--- src/rtl/mc_bus_if_if.sv ---
// mc_bus_if_if: raw MCU memory-controller bus pins (active-low strobes, address, data)
// master drives the pins (MCU side / testbench), slave samples them (mc_bus_if)
interface mc_bus_if_if #(
  parameter int DATA_WIDTH = 16,
  parameter int ADD_WIDTH = 6
);
  logic mc_ce;
  logic mc_we;
  logic mc_oe;
  logic [ADD_WIDTH-1:0] mc_add;
  logic [DATA_WIDTH-1:0] mc_din;
  modport master (output mc_ce, mc_we, mc_oe, mc_add, mc_din);
  modport slave (input mc_ce, mc_we, mc_oe, mc_add, mc_din);
endinterface

--- src/rtl/mc_bus_if.sv ---
// mc_bus_if: memory-controller bus front end turning raw strobes into single-clock write/read events
// clock, reset        : system clock, synchronous active-high reset
// bus (slave)         : raw mc_ce/mc_we/mc_oe (active low, async), mc_add, mc_din
// wr_stb/wr_add/wr_data : one pulse per completed write with latched address and data
// rd_start/rd_done/rd_add : pulses at read entry and read end, latched read address
// busy, err_conflict, glitch_cnt : FSM active, sticky WE+OE conflict, saturating aborted-write count
// timeout             : sticky cycle-too-long flag, present only with MC_BUS_TIMEOUT_EN defined
module mc_bus_if #(
  parameter int DATA_WIDTH = 16,
  parameter int ADD_WIDTH = 6,
  parameter int SETTLE_CYCLES = 2,
  parameter int TIMEOUT_CYCLES = 255
) (
  input  logic                  clock,
  input  logic                  reset,
  mc_bus_if_if.slave            bus,
  output logic                  wr_stb,
  output logic [ADD_WIDTH-1:0]  wr_add,
  output logic [DATA_WIDTH-1:0] wr_data,
  output logic                  rd_start,
  output logic                  rd_done,
  output logic [ADD_WIDTH-1:0]  rd_add,
  output logic                  busy,
  output logic                  err_conflict,
`ifdef MC_BUS_TIMEOUT_EN
  output logic                  timeout,
`endif
  output logic [7:0]            glitch_cnt
);
  typedef enum logic [2:0] {IDLE, WR, WR_HELD, RD, CONFLICT} state_t;
  state_t state, state_n;
  logic [1:0] ce_q, we_q, oe_q, warm;
  logic ce_s, we_s, oe_s, armed, active, conflict, tmo;
  logic [3:0] settle, settle_n;
  logic wr_stb_n, rd_start_n, rd_done_n, lat_wr, lat_rd, glitch;
  assign ce_s = ce_q[1];
  assign we_s = we_q[1];
  assign oe_s = oe_q[1];
  assign active = state inside {WR, WR_HELD, RD};
  // IDLE only reacts once armed, so a cycle caught mid-flight by reset is ignored until the bus idles
  assign conflict = !we_s && !oe_s && (state == IDLE ? armed && !ce_s : active);
`ifdef MC_BUS_TIMEOUT_EN
  localparam int TW = $clog2(TIMEOUT_CYCLES + 1);
  logic [TW-1:0] tcnt;
  assign tmo = active && tcnt == TW'(TIMEOUT_CYCLES - 1);
`else
  assign tmo = 1'b0;
`endif
  always_comb begin
    state_n = state;
    settle_n = settle;
    wr_stb_n = 1'b0;
    rd_start_n = 1'b0;
    rd_done_n = 1'b0;
    lat_wr = 1'b0;
    lat_rd = 1'b0;
    glitch = 1'b0;
    if (tmo || conflict)
      state_n = CONFLICT;
    else
      case (state)
        IDLE: if (armed && !ce_s) begin
          if (!we_s) begin
            state_n = WR;
            settle_n = '0;
          end else if (!oe_s) begin
            state_n = RD;
            lat_rd = 1'b1;
            rd_start_n = 1'b1;
          end
        end
        WR: if (we_s || ce_s) begin
          state_n = IDLE;
          glitch = 1'b1;
        end else begin
          settle_n = settle + 4'd1;
          if (settle_n == 4'(SETTLE_CYCLES)) begin
            lat_wr = 1'b1;
            state_n = WR_HELD;
          end
        end
        WR_HELD: if (we_s || ce_s) begin
          state_n = IDLE;
          wr_stb_n = 1'b1;
        end
        RD: if (oe_s || ce_s) begin
          state_n = IDLE;
          rd_done_n = 1'b1;
        end
        CONFLICT: if (ce_s && we_s && oe_s) state_n = IDLE;
        default: state_n = IDLE;
      endcase
  end
  always_ff @(posedge clock) begin
    if (reset) begin
      ce_q <= '1;
      we_q <= '1;
      oe_q <= '1;
      warm <= '0;
      armed <= 1'b0;
      state <= IDLE;
      settle <= '0;
      wr_stb <= 1'b0;
      wr_add <= '0;
      wr_data <= '0;
      rd_start <= 1'b0;
      rd_done <= 1'b0;
      rd_add <= '0;
      busy <= 1'b0;
      err_conflict <= 1'b0;
      glitch_cnt <= '0;
`ifdef MC_BUS_TIMEOUT_EN
      tcnt <= '0;
      timeout <= 1'b0;
`endif
    end else begin
      ce_q <= {ce_q[0], bus.mc_ce};
      we_q <= {we_q[0], bus.mc_we};
      oe_q <= {oe_q[0], bus.mc_oe};
      // synced values are only genuine pad samples two clocks after reset
      warm <= {warm[0], 1'b1};
      armed <= armed || (warm[1] && ce_s && we_s && oe_s);
      state <= state_n;
      settle <= settle_n;
      wr_stb <= wr_stb_n;
      rd_start <= rd_start_n;
      rd_done <= rd_done_n;
      busy <= state_n != IDLE;
      if (lat_wr) begin
        wr_add <= bus.mc_add;
        wr_data <= bus.mc_din;
      end
      if (lat_rd) rd_add <= bus.mc_add;
      if (conflict) err_conflict <= 1'b1;
      if (glitch && glitch_cnt != 8'hFF) glitch_cnt <= glitch_cnt + 8'd1;
`ifdef MC_BUS_TIMEOUT_EN
      tcnt <= active ? tcnt + 1'b1 : '0;
      if (tmo) timeout <= 1'b1;
`endif
    end
  end
endmodule

--- src/flat_wrapper.sv ---
// flat-port wrapper written by rule: the top's interface ports become plain ports
module mc_bus_if_flat 
#(
  parameter int DATA_WIDTH = 16,
  parameter int ADD_WIDTH = 6,
  parameter int SETTLE_CYCLES = 2,
  parameter int TIMEOUT_CYCLES = 255
)
  (clock, reset, wr_stb, wr_add, wr_data, rd_start, rd_done, rd_add, busy, err_conflict, glitch_cnt, bus_mc_ce, bus_mc_we, bus_mc_oe, bus_mc_add, bus_mc_din);
  mc_bus_if_if #(.DATA_WIDTH(DATA_WIDTH), .ADD_WIDTH(ADD_WIDTH)) bus_i ();
  input  logic clock;
  input  logic reset;
  output logic wr_stb;
  output logic [ADD_WIDTH-1:0] wr_add;
  output logic [DATA_WIDTH-1:0] wr_data;
  output logic rd_start;
  output logic rd_done;
  output logic [ADD_WIDTH-1:0] rd_add;
  output logic busy;
  output logic err_conflict;
  output logic [7:0] glitch_cnt;
  input wire logic [$bits(bus_i.mc_ce)-1:0] bus_mc_ce;
  input wire logic [$bits(bus_i.mc_we)-1:0] bus_mc_we;
  input wire logic [$bits(bus_i.mc_oe)-1:0] bus_mc_oe;
  input wire logic [$bits(bus_i.mc_add)-1:0] bus_mc_add;
  input wire logic [$bits(bus_i.mc_din)-1:0] bus_mc_din;
  assign bus_i.mc_ce = bus_mc_ce;
  assign bus_i.mc_we = bus_mc_we;
  assign bus_i.mc_oe = bus_mc_oe;
  assign bus_i.mc_add = bus_mc_add;
  assign bus_i.mc_din = bus_mc_din;
  mc_bus_if #(.DATA_WIDTH(DATA_WIDTH), .ADD_WIDTH(ADD_WIDTH), .SETTLE_CYCLES(SETTLE_CYCLES), .TIMEOUT_CYCLES(TIMEOUT_CYCLES)) u_core (.clock(clock), .reset(reset), .bus(bus_i), .wr_stb(wr_stb), .wr_add(wr_add), .wr_data(wr_data), .rd_start(rd_start), .rd_done(rd_done), .rd_add(rd_add), .busy(busy), .err_conflict(err_conflict), .glitch_cnt(glitch_cnt));
endmodule
--- config.mk ---
export PLATFORM = ihp-sg13g2
export DESIGN_NAME = mc_bus_if_flat
export DESIGN_NICKNAME = d
export VERILOG_FILES = /design/src/rtl/mc_bus_if_if.sv /design/src/rtl/mc_bus_if.sv /design/src/flat_wrapper.sv
export SDC_FILE = /design/constraint.sdc
export NUM_CORES = 1
export LEC_CHECK = 0
export BUFFER_PORTS_ARGS = -buffer_cell sg13g2_buf_1
export CAP_MARGIN = 20
export CORE_ASPECT_RATIO = 1.4
export CORE_MARGIN = 20
export CORE_UTILIZATION = 54
export DETAILED_ROUTE_END_ITERATION = 12
export PLACE_DENSITY_LB_ADDON = 0.08
export SYNTH_ARGS = -nofsm -noshare
export SYNTH_HDL_FRONTEND = slang
export SYNTH_SLANG_ARGS = --single-unit
--- constraint.sdc ---
create_clock -name clock -period 1.62 [get_ports clock]
set_clock_uncertainty 0.2 [all_clocks]
set_input_delay 0.162 -clock clock [delete_from_list [all_inputs] [get_ports clock]]
set_output_delay 0.162 -clock clock [all_outputs]
set_load 0.05 [all_outputs]
==> results of run 1 <==
## worst max-delay path by stage
stage	to	depth (start not counted)	slack, ns	start
floorplan	u_core.wr_data[10]$_SDFFE_PP0P_	8	0.25	u_core.state[1]$_SDFF_PP0_
global placement	u_core.wr_data[0]$_SDFFE_PP0P_	6	0.13	u_core.we_q[1]$_SDFF_PP1_
detailed placement	u_core.wr_data[9]$_SDFFE_PP0P_	6	0.09	u_core.we_q[1]$_SDFF_PP1_
CTS	u_core.wr_data[4]$_SDFFE_PP0P_	6	0.06	u_core.we_q[1]$_SDFF_PP1_
global route	u_core.wr_data[15]$_SDFFE_PP0P_	6	0.04	u_core.state[2]$_SDFF_PP0_
finish	u_core.wr_add[0]$_SDFFE_PP0P_	7	0.13	u_core.we_q[1]$_SDFF_PP1_
## power by group through the flow
stage	registers (W)	clock network, W	logic (W)
2_1_floorplan	0.00192	0	0.0000417
3_3_place_gp	0.00192	0	0.0000680
3_5_place_dp	0.00192	0	0.0000682
4_1_cts	0.00191	0.00119	0.000106
5_1_grt	0.00191	0.00125	0.000122
6_report	0.00191	0.00117	0.000111
## sequential cells by signal, indices dropped and copies added (netlist names), 2 cells and up
signal / flops
u_core.glitch_cnt: 8
u_core.state: 3
u_core.warm: 2
u_core.settle: 4
u_core.ce_q: 2
u_core.rd_add: 6
u_core.wr_add: 6
u_core.oe_q: 2
u_core.we_q: 2
u_core.wr_data: 16
## synth_stat cells
library cell / n
sg13g2_dfrbpq_1: 57
sg13g2_nand2_2: 40
sg13g2_a21oi_2: 20
sg13g2_nor2_1: 20
sg13g2_a21oi_1: 13
sg13g2_and2_1: 12
sg13g2_o21ai_1: 12
sg13g2_nand2_1: 9
sg13g2_or2_1: 9
sg13g2_buf_1: 7
sg13g2_inv_1: 7
sg13g2_mux2_1: 7
sg13g2_nand4_1: 7
sg13g2_buf_8: 6
sg13g2_nand3_1: 5
sg13g2_xor2_1: 5
sg13g2_a22oi_1: 3
sg13g2_nor2b_1: 3
sg13g2_a221oi_1: 2
sg13g2_and3_1: 2
sg13g2_buf_16: 2
sg13g2_buf_4: 2
sg13g2_nor3_1: 2
sg13g2_nor4_2: 2
sg13g2_a21o_1: 1
sg13g2_and4_1: 1
sg13g2_inv_2: 1
sg13g2_nand2b_1: 1
sg13g2_nand3b_1: 1
sg13g2_nor2_2: 1
sg13g2_nor4_1: 1
sg13g2_or2_2: 1
sg13g2_or4_1: 1
sg13g2_tiehi: 1
## final cells by class
type	instances	area, µm²
sequential	57	2790
fill	393	2130
multi-input combinational	181	1950
timing repair buffer	123	1190
tie	57	414
clock buffer	17	392
inverter	8	45.4
clock inverter	7	38.1
## logic make-up (layout without fill, tap and decap cells)
logic type	Yosys count	after routing
other	1	57
buffers and inverters	25	155
AOI/OAI and AO/OA	51	51
muxes	7	7
xor gates and xnor gates	5	5
and+or+nand+nor	118	118
DFF	57	57
## repair_timing
action,in CTS,in global routing
endpoints found under the hold margin,40,0
endpoints found under the setup margin,0,19
setup buffers,0,4
resized for setup,0,0
hold buffers,26,0
## per-layer routing
| layer | track usage [%] | routed length (µm) | vias up |
|---|---|---|---|
| Metal5 | 0 | 0 | - |
| Metal2 | 21.9 | 5740 | 958 |
| Metal3 | 10.3 | 3630 | 56 |
| Metal1 | - | - | 1247 |
| Metal4 | 0.0981 | 375 | 0 |
## stage by stage
step,hold WS (ns),instances
after floorplan,0.0464,320
final,0.0553,450
after global routing,0.0671,450
after global placement,0.0532,396
after CTS,0.0524,446
after detailed placement,0.0516,396
==> reports/metrics.cfg, run 1 <==
[worst_setup_path]
critical_path.max_stage_delay_ns=0.25
path_cells=nor4_2 -> nand4_1 -> buf_2 -> or2_1 -> buf_2 -> nand2_2 -> a21oi_2
timing.critical_path.max_delay_family=simple AND/OR/NAND/NOR gates
cp-end-kind=flop
cp_max_fo=8
critical_path.reg2reg.endpoint=u_core.wr_add[0]$_SDFFE_PP0P_
cp.arrival_ns=1.49
crit-reg2reg-launch=u_core.we_q[1]$_SDFF_PP1_
critPathKind=flop to flop
crit_buf_inv=2
cpMaxStageDelayCell=sg13g2_dfrbpq_1
timing.reg2reg.setup_slack_ns=0.13
critical-path-top-cell-by-count=sg13g2_buf_2
crit_path_start_kind=flop
worstRegToRegCells=7
cp_data_required_time_ns=1.62

[pwr]
power.internal_w=0.00271
power.share.switching_pct=14.8
power.total_w=0.00318
power_leakage_nw=178
cellPowerDensity_nw_per_um2=467
pwr-share-clk_pct=36.6
sequentialPowerShare_pct=59.9
combPwrFrac_pct=3.5
switchingPower_w=0.000471
power.ir.vdd_worst_mv=8.07

[placed_design]
dp_worst_setup_slack_ns=0.0943
globalplace.congestion=0.537
io_buffers=67
dpl.hpwl_um=7300
dpl-instance-area_um2=5910

[worst_hold_path]
hp-start=u_core.warm[0]$_DFF_P_
hold_path.class=flop to flop
min_to=u_core.warm[1]$_SDFF_PP0_
depth_of_the_worst_hold_timing_path=1

[grt]
grt.overflow.total=0
vias_in_the_first_global_route=2385
grtUsageTotal_pct=7.78
antenna_found_initial=0
global_route_wire_length_before_repair_um=15700
pin_count_of_the_biggest_net_entering_global_routing=17

[layout]
final_cell_mix=sg13g2_buf_1 (89), sg13g2_dfrbpq_1 (57), sg13g2_tiehi (57), sg13g2_nand2_2 (40), sg13g2_dlygate4sd3_1 (26)
flow.area_growth_from_synthesis_pct=33.5
final_core_util_pct=76.2
num_antenna_cells=0
design.final.nets=472
final_layout_size_suffix_gt1_share_pct=20.0
final_common_cell=sg13g2_buf_1
design_area_um2=6810

[detailed_routing]
drc=0
routed-via-count=2261
firstDrtPassIters=4
drtAntennaViolNets=0
drt-total-wl_um=9750
avgViaCountPerCell=5.02
routedWlPerCell_um=21.7
drt_iter0_markers=89

[sta]
finalCritPeriodShare_pct=91.8
rsz0062_at_grt=no
hold_violations=0
drv_fanout=1
timing.setup.tns_ns=0
timing.max_slew.rel_slack_pct=90.1
final_max_slew_viol_count=0
achievable-frequency_mhz=672
worst-slew-pin-transition_ns=0.249
final_report_setup_violation_count=0
layout_setup_ws_ns=0.132
min_tclk_post_route_ns=1.49

[clocking]
clk-insertion-delay-late_ns=0.33
cts-buffers-inserted=17
numClockSinks=57
clk_transition_reported_paths_ns=0.03
cts_tree=built
htree_levels=4
ctsRootBufferMaster=sg13g2_buf_4
cts.path.max_buffers=2

[synth]
synth_top_cells_by_area=sg13g2_dfrbpq_1 (55%), sg13g2_nand2_2 (8.5%), sg13g2_a21oi_2 (5.7%), sg13g2_nor2_1 (2.8%), sg13g2_buf_8 (2.8%)
synth.area.mux_share_pct=2.49
yosys.area.top_type_share_pct=54.7
synth_cell_types=34
synth.largest_area_cell=sg13g2_dfrbpq_1
synth_simple_gate_area_share_pct=22.6
yosys_warnings=1
synth_comb_area_leader=simple AND/OR/NAND/NOR gates
synth_area_per_cell_um2=19.3
synth-xor-area-share_pct=1.42
syn_area_um2=5100
synth_compound_gate_area_share_pct=11.6
synth-seq-area-share_pct=54.7
post_synth_inst_count=264
yosys_register_bits=57

[status]
violated_checks=max-fanout violations
status=finished with violations

[die]
die_w_um=122
die_area_um2=18900
dieHeight_um=155
floorplan.core_area_um2=8940
tap_cells=0
starting_utilization_of_the_core_area_pct=57.1
rows=29
io_pins=68

[run]
cap_violations=0

(Power assumes the default switching activity.)
==> run 2: changes to the inputs <==
- CORE_UTILIZATION: 54 -> 56
- CTS_BUF_LIST: default -> sg13g2_buf_4 sg13g2_buf_8
==> reports/metrics.cfg, run 2 (synthesized netlist as in run 1, its figures left out) <==
[placed_design]
dpl.hpwl_um=7120  ; was 7300 µm
dp_worst_setup_slack_ns=0.129  ; was 0.0943 ns
place.detailed.instances=399  ; was 396
io_buffers=67  ; unchanged
globalplace.congestion=0.532  ; was 0.537
dpl-instance-area_um2=5950  ; was 5910 µm²

[detailed_routing]
drt-total-wl_um=9370  ; was 9750 µm
routed-via-count=2278  ; was 2,261
drt_iter0_markers=90  ; was 89
drtAntennaViolNets=0  ; unchanged
drc=0  ; unchanged
firstDrtPassIters=4  ; unchanged
routedWlPerCell_um=20.8  ; was 21.7 µm
avgViaCountPerCell=5.05  ; was 5.02

[worst_setup_path]
worstRegToRegCells=6  ; was 7
critical_path.reg2reg.endpoint=u_core.wr_data[9]$_SDFFE_PP0P_  ; was u_core.wr_add[0]$_SDFFE_PP0P_
cp_data_required_time_ns=1.62  ; about the same
cp_max_fo=6  ; was 8
cp-end-kind=flop  ; unchanged
cp.arrival_ns=1.49  ; about the same
critPathKind=flop to flop  ; unchanged
crit-reg2reg-launch=u_core.we_q[1]$_SDFF_PP1_  ; unchanged
crit_path_start_kind=flop  ; unchanged
timing.reg2reg.setup_slack_ns=0.12  ; was 0.13 ns

[worst_hold_path]
depth_of_the_worst_hold_timing_path=1  ; unchanged
hp-start=u_core.warm[0]$_DFF_P_  ; unchanged
hold_path.class=flop to flop  ; unchanged
min_to=u_core.warm[1]$_SDFF_PP0_  ; unchanged

[die]
floorplan.core_area_um2=8790  ; was 8940 µm²
io_pins=68  ; unchanged
die_w_um=121  ; was 122 µm
rows=29  ; unchanged
starting_utilization_of_the_core_area_pct=58.1  ; was 57.1%
die_area_um2=18500  ; was 18,900 µm²
dieHeight_um=153  ; was 155 µm
tap_cells=0  ; unchanged

[grt]
grt.overflow.total=0  ; unchanged
vias_in_the_first_global_route=2303  ; was 2,385
global_route_wire_length_before_repair_um=15100  ; was 15,700 µm
grtUsageTotal_pct=7.55  ; was 7.78%
antenna_found_initial=0  ; unchanged
pin_count_of_the_biggest_net_entering_global_routing=17  ; unchanged

[layout]
largest_register_ffs=16  ; unchanged
design.final.nets=473  ; was 472
num_antenna_cells=0  ; unchanged
flow.area_growth_from_synthesis_pct=33.9  ; was 33.5%
final_layout_size_suffix_gt1_share_pct=19.3  ; was 20.0%
reg.largest.list=u_core.wr_data x16, u_core.glitch_cnt x8  ; unchanged
design_area_um2=6840  ; was 6810 µm²
final_cell_mix=sg13g2_buf_1 (91), sg13g2_dfrbpq_1 (57), sg13g2_tiehi (57), sg13g2_nand2_2 (40), sg13g2_dlygate4sd3_1 (28)  ; was sg13g2_buf_1 (89), sg13g2_dfrbpq_1 (57), sg13g2_tiehi (57), sg13g2_nand2_2 (40), sg13g2_dlygate4sd3_1 (26)
regMostFlops=u_core.wr_data  ; unchanged
layoutNonFillerInstCount=451  ; was 450
final_common_cell=sg13g2_buf_1  ; unchanged

[sta]
final_report_setup_violation_count=0  ; unchanged
final_max_slew_viol_count=0  ; unchanged
layout_setup_ws_ns=0.123  ; was 0.132 ns
finalCritPeriodShare_pct=92.4  ; was 91.8%
hold_ws_ns=0.0708  ; was 0.0553 ns
timing.max_slew.rel_slack_pct=90.5  ; was 90.1%
achievable-frequency_mhz=668  ; was 672 MHz
drv_fanout=1  ; unchanged
hold_violations=0  ; unchanged
min_tclk_post_route_ns=1.50  ; was 1.49 ns
timing.setup.tns_ns=0  ; unchanged
rsz0062_at_grt=no  ; unchanged
worst-slew-pin-transition_ns=0.239  ; was 0.249 ns

[pwr]
power.ir.vdd_worst_mv=5.12  ; was 8.07 mV
power_leakage_nw=173  ; was 178 nW
cellPowerDensity_nw_per_um2=465  ; was 467 nW/µm²

[clocking]
htree_levels=4  ; unchanged
cts.path.max_buffers=2  ; unchanged
cts_tree=built  ; unchanged
clk_transition_reported_paths_ns=0.03  ; about the same
cts-buffers-inserted=17  ; unchanged
clk-insertion-delay-late_ns=0.33  ; about the same
ctsRootBufferMaster=sg13g2_buf_4  ; unchanged
post_cts_resize_count=0  ; unchanged
numClockSinks=57  ; unchanged

[run]
cap_violations=0  ; unchanged

[status]
status=finished with violations  ; unchanged
violated_checks=max-fanout violations  ; unchanged

run 2: area by class of cell:
class                   instances  area, µm²
repair buffers                124       1210
clock inverters                 7       38.1
tie cells                      57        414
fillers                       349       1950
flip-flops and latches         57       2790
multi-input cells             181       1950
clock buffers                  17        392
inverters                       8       45.4
run 2: worst max-delay path: stages (launching register included):
cell,delay (ns)
sg13g2_dfrbpq_1,0.23
sg13g2_nor4_2,0.14
sg13g2_nand4_1,0.24
sg13g2_nor2_2,0.23
sg13g2_buf_4,0.18
sg13g2_nand2_2,0.06
sg13g2_a21oi_2,0.07
run 2: worst max-delay path by stage:
stage	start	endpoint	depth (start not counted)
2_1_floorplan	u_core.state[1]$_SDFF_PP0_	u_core.wr_data[10]$_SDFFE_PP0P_	8
3_3_place_gp	u_core.we_q[1]$_SDFF_PP1_	u_core.wr_data[8]$_SDFFE_PP0P_	6
3_5_place_dp	u_core.we_q[1]$_SDFF_PP1_	u_core.wr_data[9]$_SDFFE_PP0P_	6
4_1_cts	u_core.we_q[1]$_SDFF_PP1_	u_core.wr_data[9]$_SDFFE_PP0P_	6
5_1_grt	u_core.we_q[1]$_SDFF_PP1_	u_core.wr_data[9]$_SDFFE_PP0P_	6
6_report	u_core.we_q[1]$_SDFF_PP1_	u_core.wr_data[9]$_SDFFE_PP0P_	6
run 2: report_power, final:
group          switching, W  total [W]  internal [W]
logic             0.0000553   0.000113     0.0000575
clock network      0.000404    0.00116      0.000755
registers        0.00000500    0.00191       0.00190
run 2: stage by stage:
step | utilization [%] | total power, W
2_1_floorplan | - | 0.00196
3_3_place_gp | 67.7 | 0.00199
3_5_place_dp | 67.7 | 0.00199
4_1_cts | 77.8 | 0.00320
5_1_grt | 77.8 | 0.00328
6_report | 77.8 | 0.00318
run 2: timing repair:
action / 4_1_cts / 5_1_grt
hold buffers: 28 / 0
setup buffers: 0 / 0
setup endpoints to repair: 0 / 0
hold endpoints to repair: 41 / 0
run 2: routing by layer:
layer,wire (µm),GRT usage (%),up-vias,part of all wire [%]
Metal4,141,0,0,1.5
Metal3,3480,10.2,33,37
Metal2,5750,21.2,1000,61
Metal5,0,0,-,0
Metal1,-,-,1245,-
==> run 3: changes to the inputs <==
- CORE_ASPECT_RATIO: 1.4 -> default
==> reports/metrics.cfg, run 3 (synthesized netlist as in run 1, its figures left out) <==
[status]
status=finished with violations  ; unchanged
violated_checks=max-fanout violations  ; unchanged

[worst_setup_path]
timing.reg2reg.setup_slack_ns=0.12  ; about the same
path_cells=nor2b_1 -> nand4_1 -> buf_2 -> nor2_2 -> buf_2 -> nand2_1 -> a21oi_1  ; was nor4_2 -> nand4_1 -> nor2_2 -> buf_4 -> nand2_2 -> a21oi_2
worstRegToRegCells=7  ; was 6
cpMaxStageDelayCell=sg13g2_dfrbpq_1  ; was sg13g2_nand4_1
crit_path_start_kind=flop  ; unchanged
cp.arrival_ns=1.49  ; about the same
cp_max_fo=7  ; was 6
cp-endpoint=u_core.wr_data[15]$_SDFFE_PP0P_  ; was u_core.wr_data[9]$_SDFFE_PP0P_
crit-reg2reg-launch=u_core.settle[0]$_SDFFE_PP0P_  ; was u_core.we_q[1]$_SDFF_PP1_
critPathKind=flop to flop  ; unchanged
critical_path.reg2reg.endpoint=u_core.wr_data[15]$_SDFFE_PP0P_  ; was u_core.wr_data[9]$_SDFFE_PP0P_
critical-path-top-cell-by-count=sg13g2_buf_2
startpoint=u_core.settle[0]$_SDFFE_PP0P_  ; was u_core.we_q[1]$_SDFF_PP1_
critical_path.max_stage_delay_ns=0.22  ; was 0.24 ns
cp_data_required_time_ns=1.61  ; was 1.62 ns
cp-end-kind=flop  ; unchanged

[die]
die_area_um2=18400  ; was 18,500 µm²
io_pins=68  ; unchanged
floorplan.core_area_um2=8620  ; was 8790 µm²
rows=24  ; was 29
dieHeight_um=135  ; was 153 µm
die_w_um=135  ; was 121 µm
tap_cells=0  ; unchanged
starting_utilization_of_the_core_area_pct=59.2  ; was 58.1%

[clocking]
ctsRootBufferMaster=sg13g2_buf_4  ; unchanged
cts_tree=built  ; unchanged
numClockSinks=57  ; unchanged
cts.path.max_buffers=2  ; unchanged
cts-buffers-inserted=17  ; unchanged
clk_transition_reported_paths_ns=0.03  ; about the same
clk-insertion-delay-late_ns=0.33  ; about the same
htree_levels=4  ; unchanged

[worst_hold_path]
hp-start=u_core.warm[0]$_DFF_P_  ; unchanged
hold_path.class=flop to flop  ; unchanged

[placed_design]
io_buffers=67  ; unchanged
globalplace.congestion=0.530  ; was 0.532
dp_worst_setup_slack_ns=0.0818  ; was 0.129 ns
dpl.hpwl_um=7010  ; was 7120 µm

[grt]
global_route_wire_length_before_repair_um=14900  ; was 15,100 µm
vias_in_the_first_global_route=2331  ; was 2,303
grtUsageTotal_pct=7.55  ; about the same
pin_count_of_the_biggest_net_entering_global_routing=17  ; unchanged
antenna_found_initial=0  ; unchanged
grt.overflow.total=0  ; unchanged

[layout]
regMostFlops=u_core.wr_data  ; unchanged
reg.largest.list=u_core.wr_data x16, u_core.glitch_cnt x8  ; unchanged
final_layout_size_suffix_gt1_share_pct=19.7  ; was 19.3%
design.final.nets=468  ; was 473
largest_register_ffs=16  ; unchanged
nFillCells=376  ; was 349
final_cell_mix=sg13g2_buf_1 (87), sg13g2_dfrbpq_1 (57), sg13g2_tiehi (57), sg13g2_nand2_2 (40), sg13g2_dlygate4sd3_1 (26)  ; was sg13g2_buf_1 (91), sg13g2_dfrbpq_1 (57), sg13g2_tiehi (57), sg13g2_nand2_2 (40), sg13g2_dlygate4sd3_1 (28)
flow.area_growth_from_synthesis_pct=32.0  ; was 33.9%
final_common_cell=sg13g2_buf_1  ; unchanged
num_antenna_cells=0  ; unchanged

[detailed_routing]
drt_iter0_markers=139  ; was 90
drc=0  ; unchanged
drt-metal2-wl_um=5180  ; was 5750 µm
routedWlPerCell_um=21.1  ; was 20.8 µm
drt-total-wl_um=9420  ; was 9370 µm
drtAntennaViolNets=0  ; unchanged
metal3_length_um=3960  ; was 3480 µm
routed-wl-metal4_um=275  ; was 141 µm
routed-via-count=2258  ; was 2,278
avgViaCountPerCell=5.06  ; was 5.05
firstDrtPassIters=4  ; unchanged

[pwr]
power.ir.vdd_worst_mv=7.14  ; was 5.12 mV
cellPowerDensity_nw_per_um2=473  ; was 465 nW/µm²
power_leakage_nw=159  ; was 173 nW
power.total_w=0.00319  ; was 0.00318 W

[sta]
final_max_slew_viol_count=0  ; unchanged
worst-slew-pin-transition_ns=0.266  ; was 0.239 ns
min_tclk_post_route_ns=1.50  ; about the same
final_report_setup_violation_count=0  ; unchanged
drv_fanout=1  ; unchanged
rsz0062_at_grt=no  ; unchanged
finalCritPeriodShare_pct=92.7  ; was 92.4%
timing.setup.tns_ns=0  ; unchanged
hold_ws_ns=0.0564  ; was 0.0708 ns
achievable-frequency_mhz=666  ; was 668 MHz
timing.max_slew.rel_slack_pct=89.4  ; was 90.5%
layout_setup_ws_ns=0.118  ; was 0.123 ns
hold_violations=0  ; unchanged

[run]
cap_violations=0  ; unchanged

run 3: changes by cell type in the layout (fill, tap and decap cells not counted):
cell,delta
sg13g2_buf_2,+6
sg13g2_dlygate4sd3_1,-2
sg13g2_buf_1,-4
sg13g2_buf_8,-2
sg13g2_buf_4,-3
run 3: how the worst min path moves through the flow:
| stage | cells past startpoint | endpoint | slack [ns] |
|---|---|---|---|
| 2_1_floorplan | 1 | u_core.warm[1]$_SDFF_PP0_ | 0.05 |
| 3_3_place_gp | 1 | u_core.warm[1]$_SDFF_PP0_ | 0.05 |
| 3_5_place_dp | 1 | u_core.warm[1]$_SDFF_PP0_ | 0.05 |
| 4_1_cts | 1 | u_core.warm[1]$_SDFF_PP0_ | 0.06 |
| 5_1_grt | 1 | u_core.warm[1]$_SDFF_PP0_ | 0.06 |
| 6_report | 1 | u_core.warm[1]$_SDFF_PP0_ | 0.06 |
run 3: area by class of cell:
cell class | count | area [µm²] | area share [%]
clock inverter | 7 | 38.1 | 0.565
inverter | 8 | 45.4 | 0.673
timing repair buffer | 119 | 1110 | 16.5
multi-input combinational | 181 | 1950 | 28.9
clock buffer | 17 | 392 | 5.82
sequential | 57 | 2790 | 41.4
tie | 57 | 414 | 6.14
run 3: layer usage:
layer	vias up	share of wire, %	track usage [%]
Metal3	43	42	11.1
Metal4	0	2.9	0.286
Metal1	1229	-	-
Metal5	-	0	0
Metal2	986	55	19.9
run 3: repair_timing:
action | 4_1_cts | 5_1_grt
hold buffers | 26 | 0
resized for setup | 0 | 1
endpoints found under the hold margin | 33 | 0
setup endpoints to repair | 0 | 19
setup buffers | 0 | 1
run 3: report_power, final:
group / switching (W) / internal (W)
clock network: 0.000418 / 0.000755
registers: 0.00000403 / 0.00190
logic: 0.0000555 / 0.0000548
total: 0.000477 / 0.00271
run 3: metrics by stage:
stage	cell area [µm²]	std cells	util (%)
after floorplan	5510	320	-
after global placement	5870	395	68.1
after detailed placement	5870	395	68.1
after CTS	6730	445	78.0
after global routing	6740	446	78.2
final	6740	446	78.2
run 3: worst max-delay path: cells and delay by family (launching register included):
kind | cells | cell delay, ns
compound gates | 1 | 0.09
flops | 1 | 0.22
buf+inv | 2 | 0.31
simple gates | 4 | 0.54
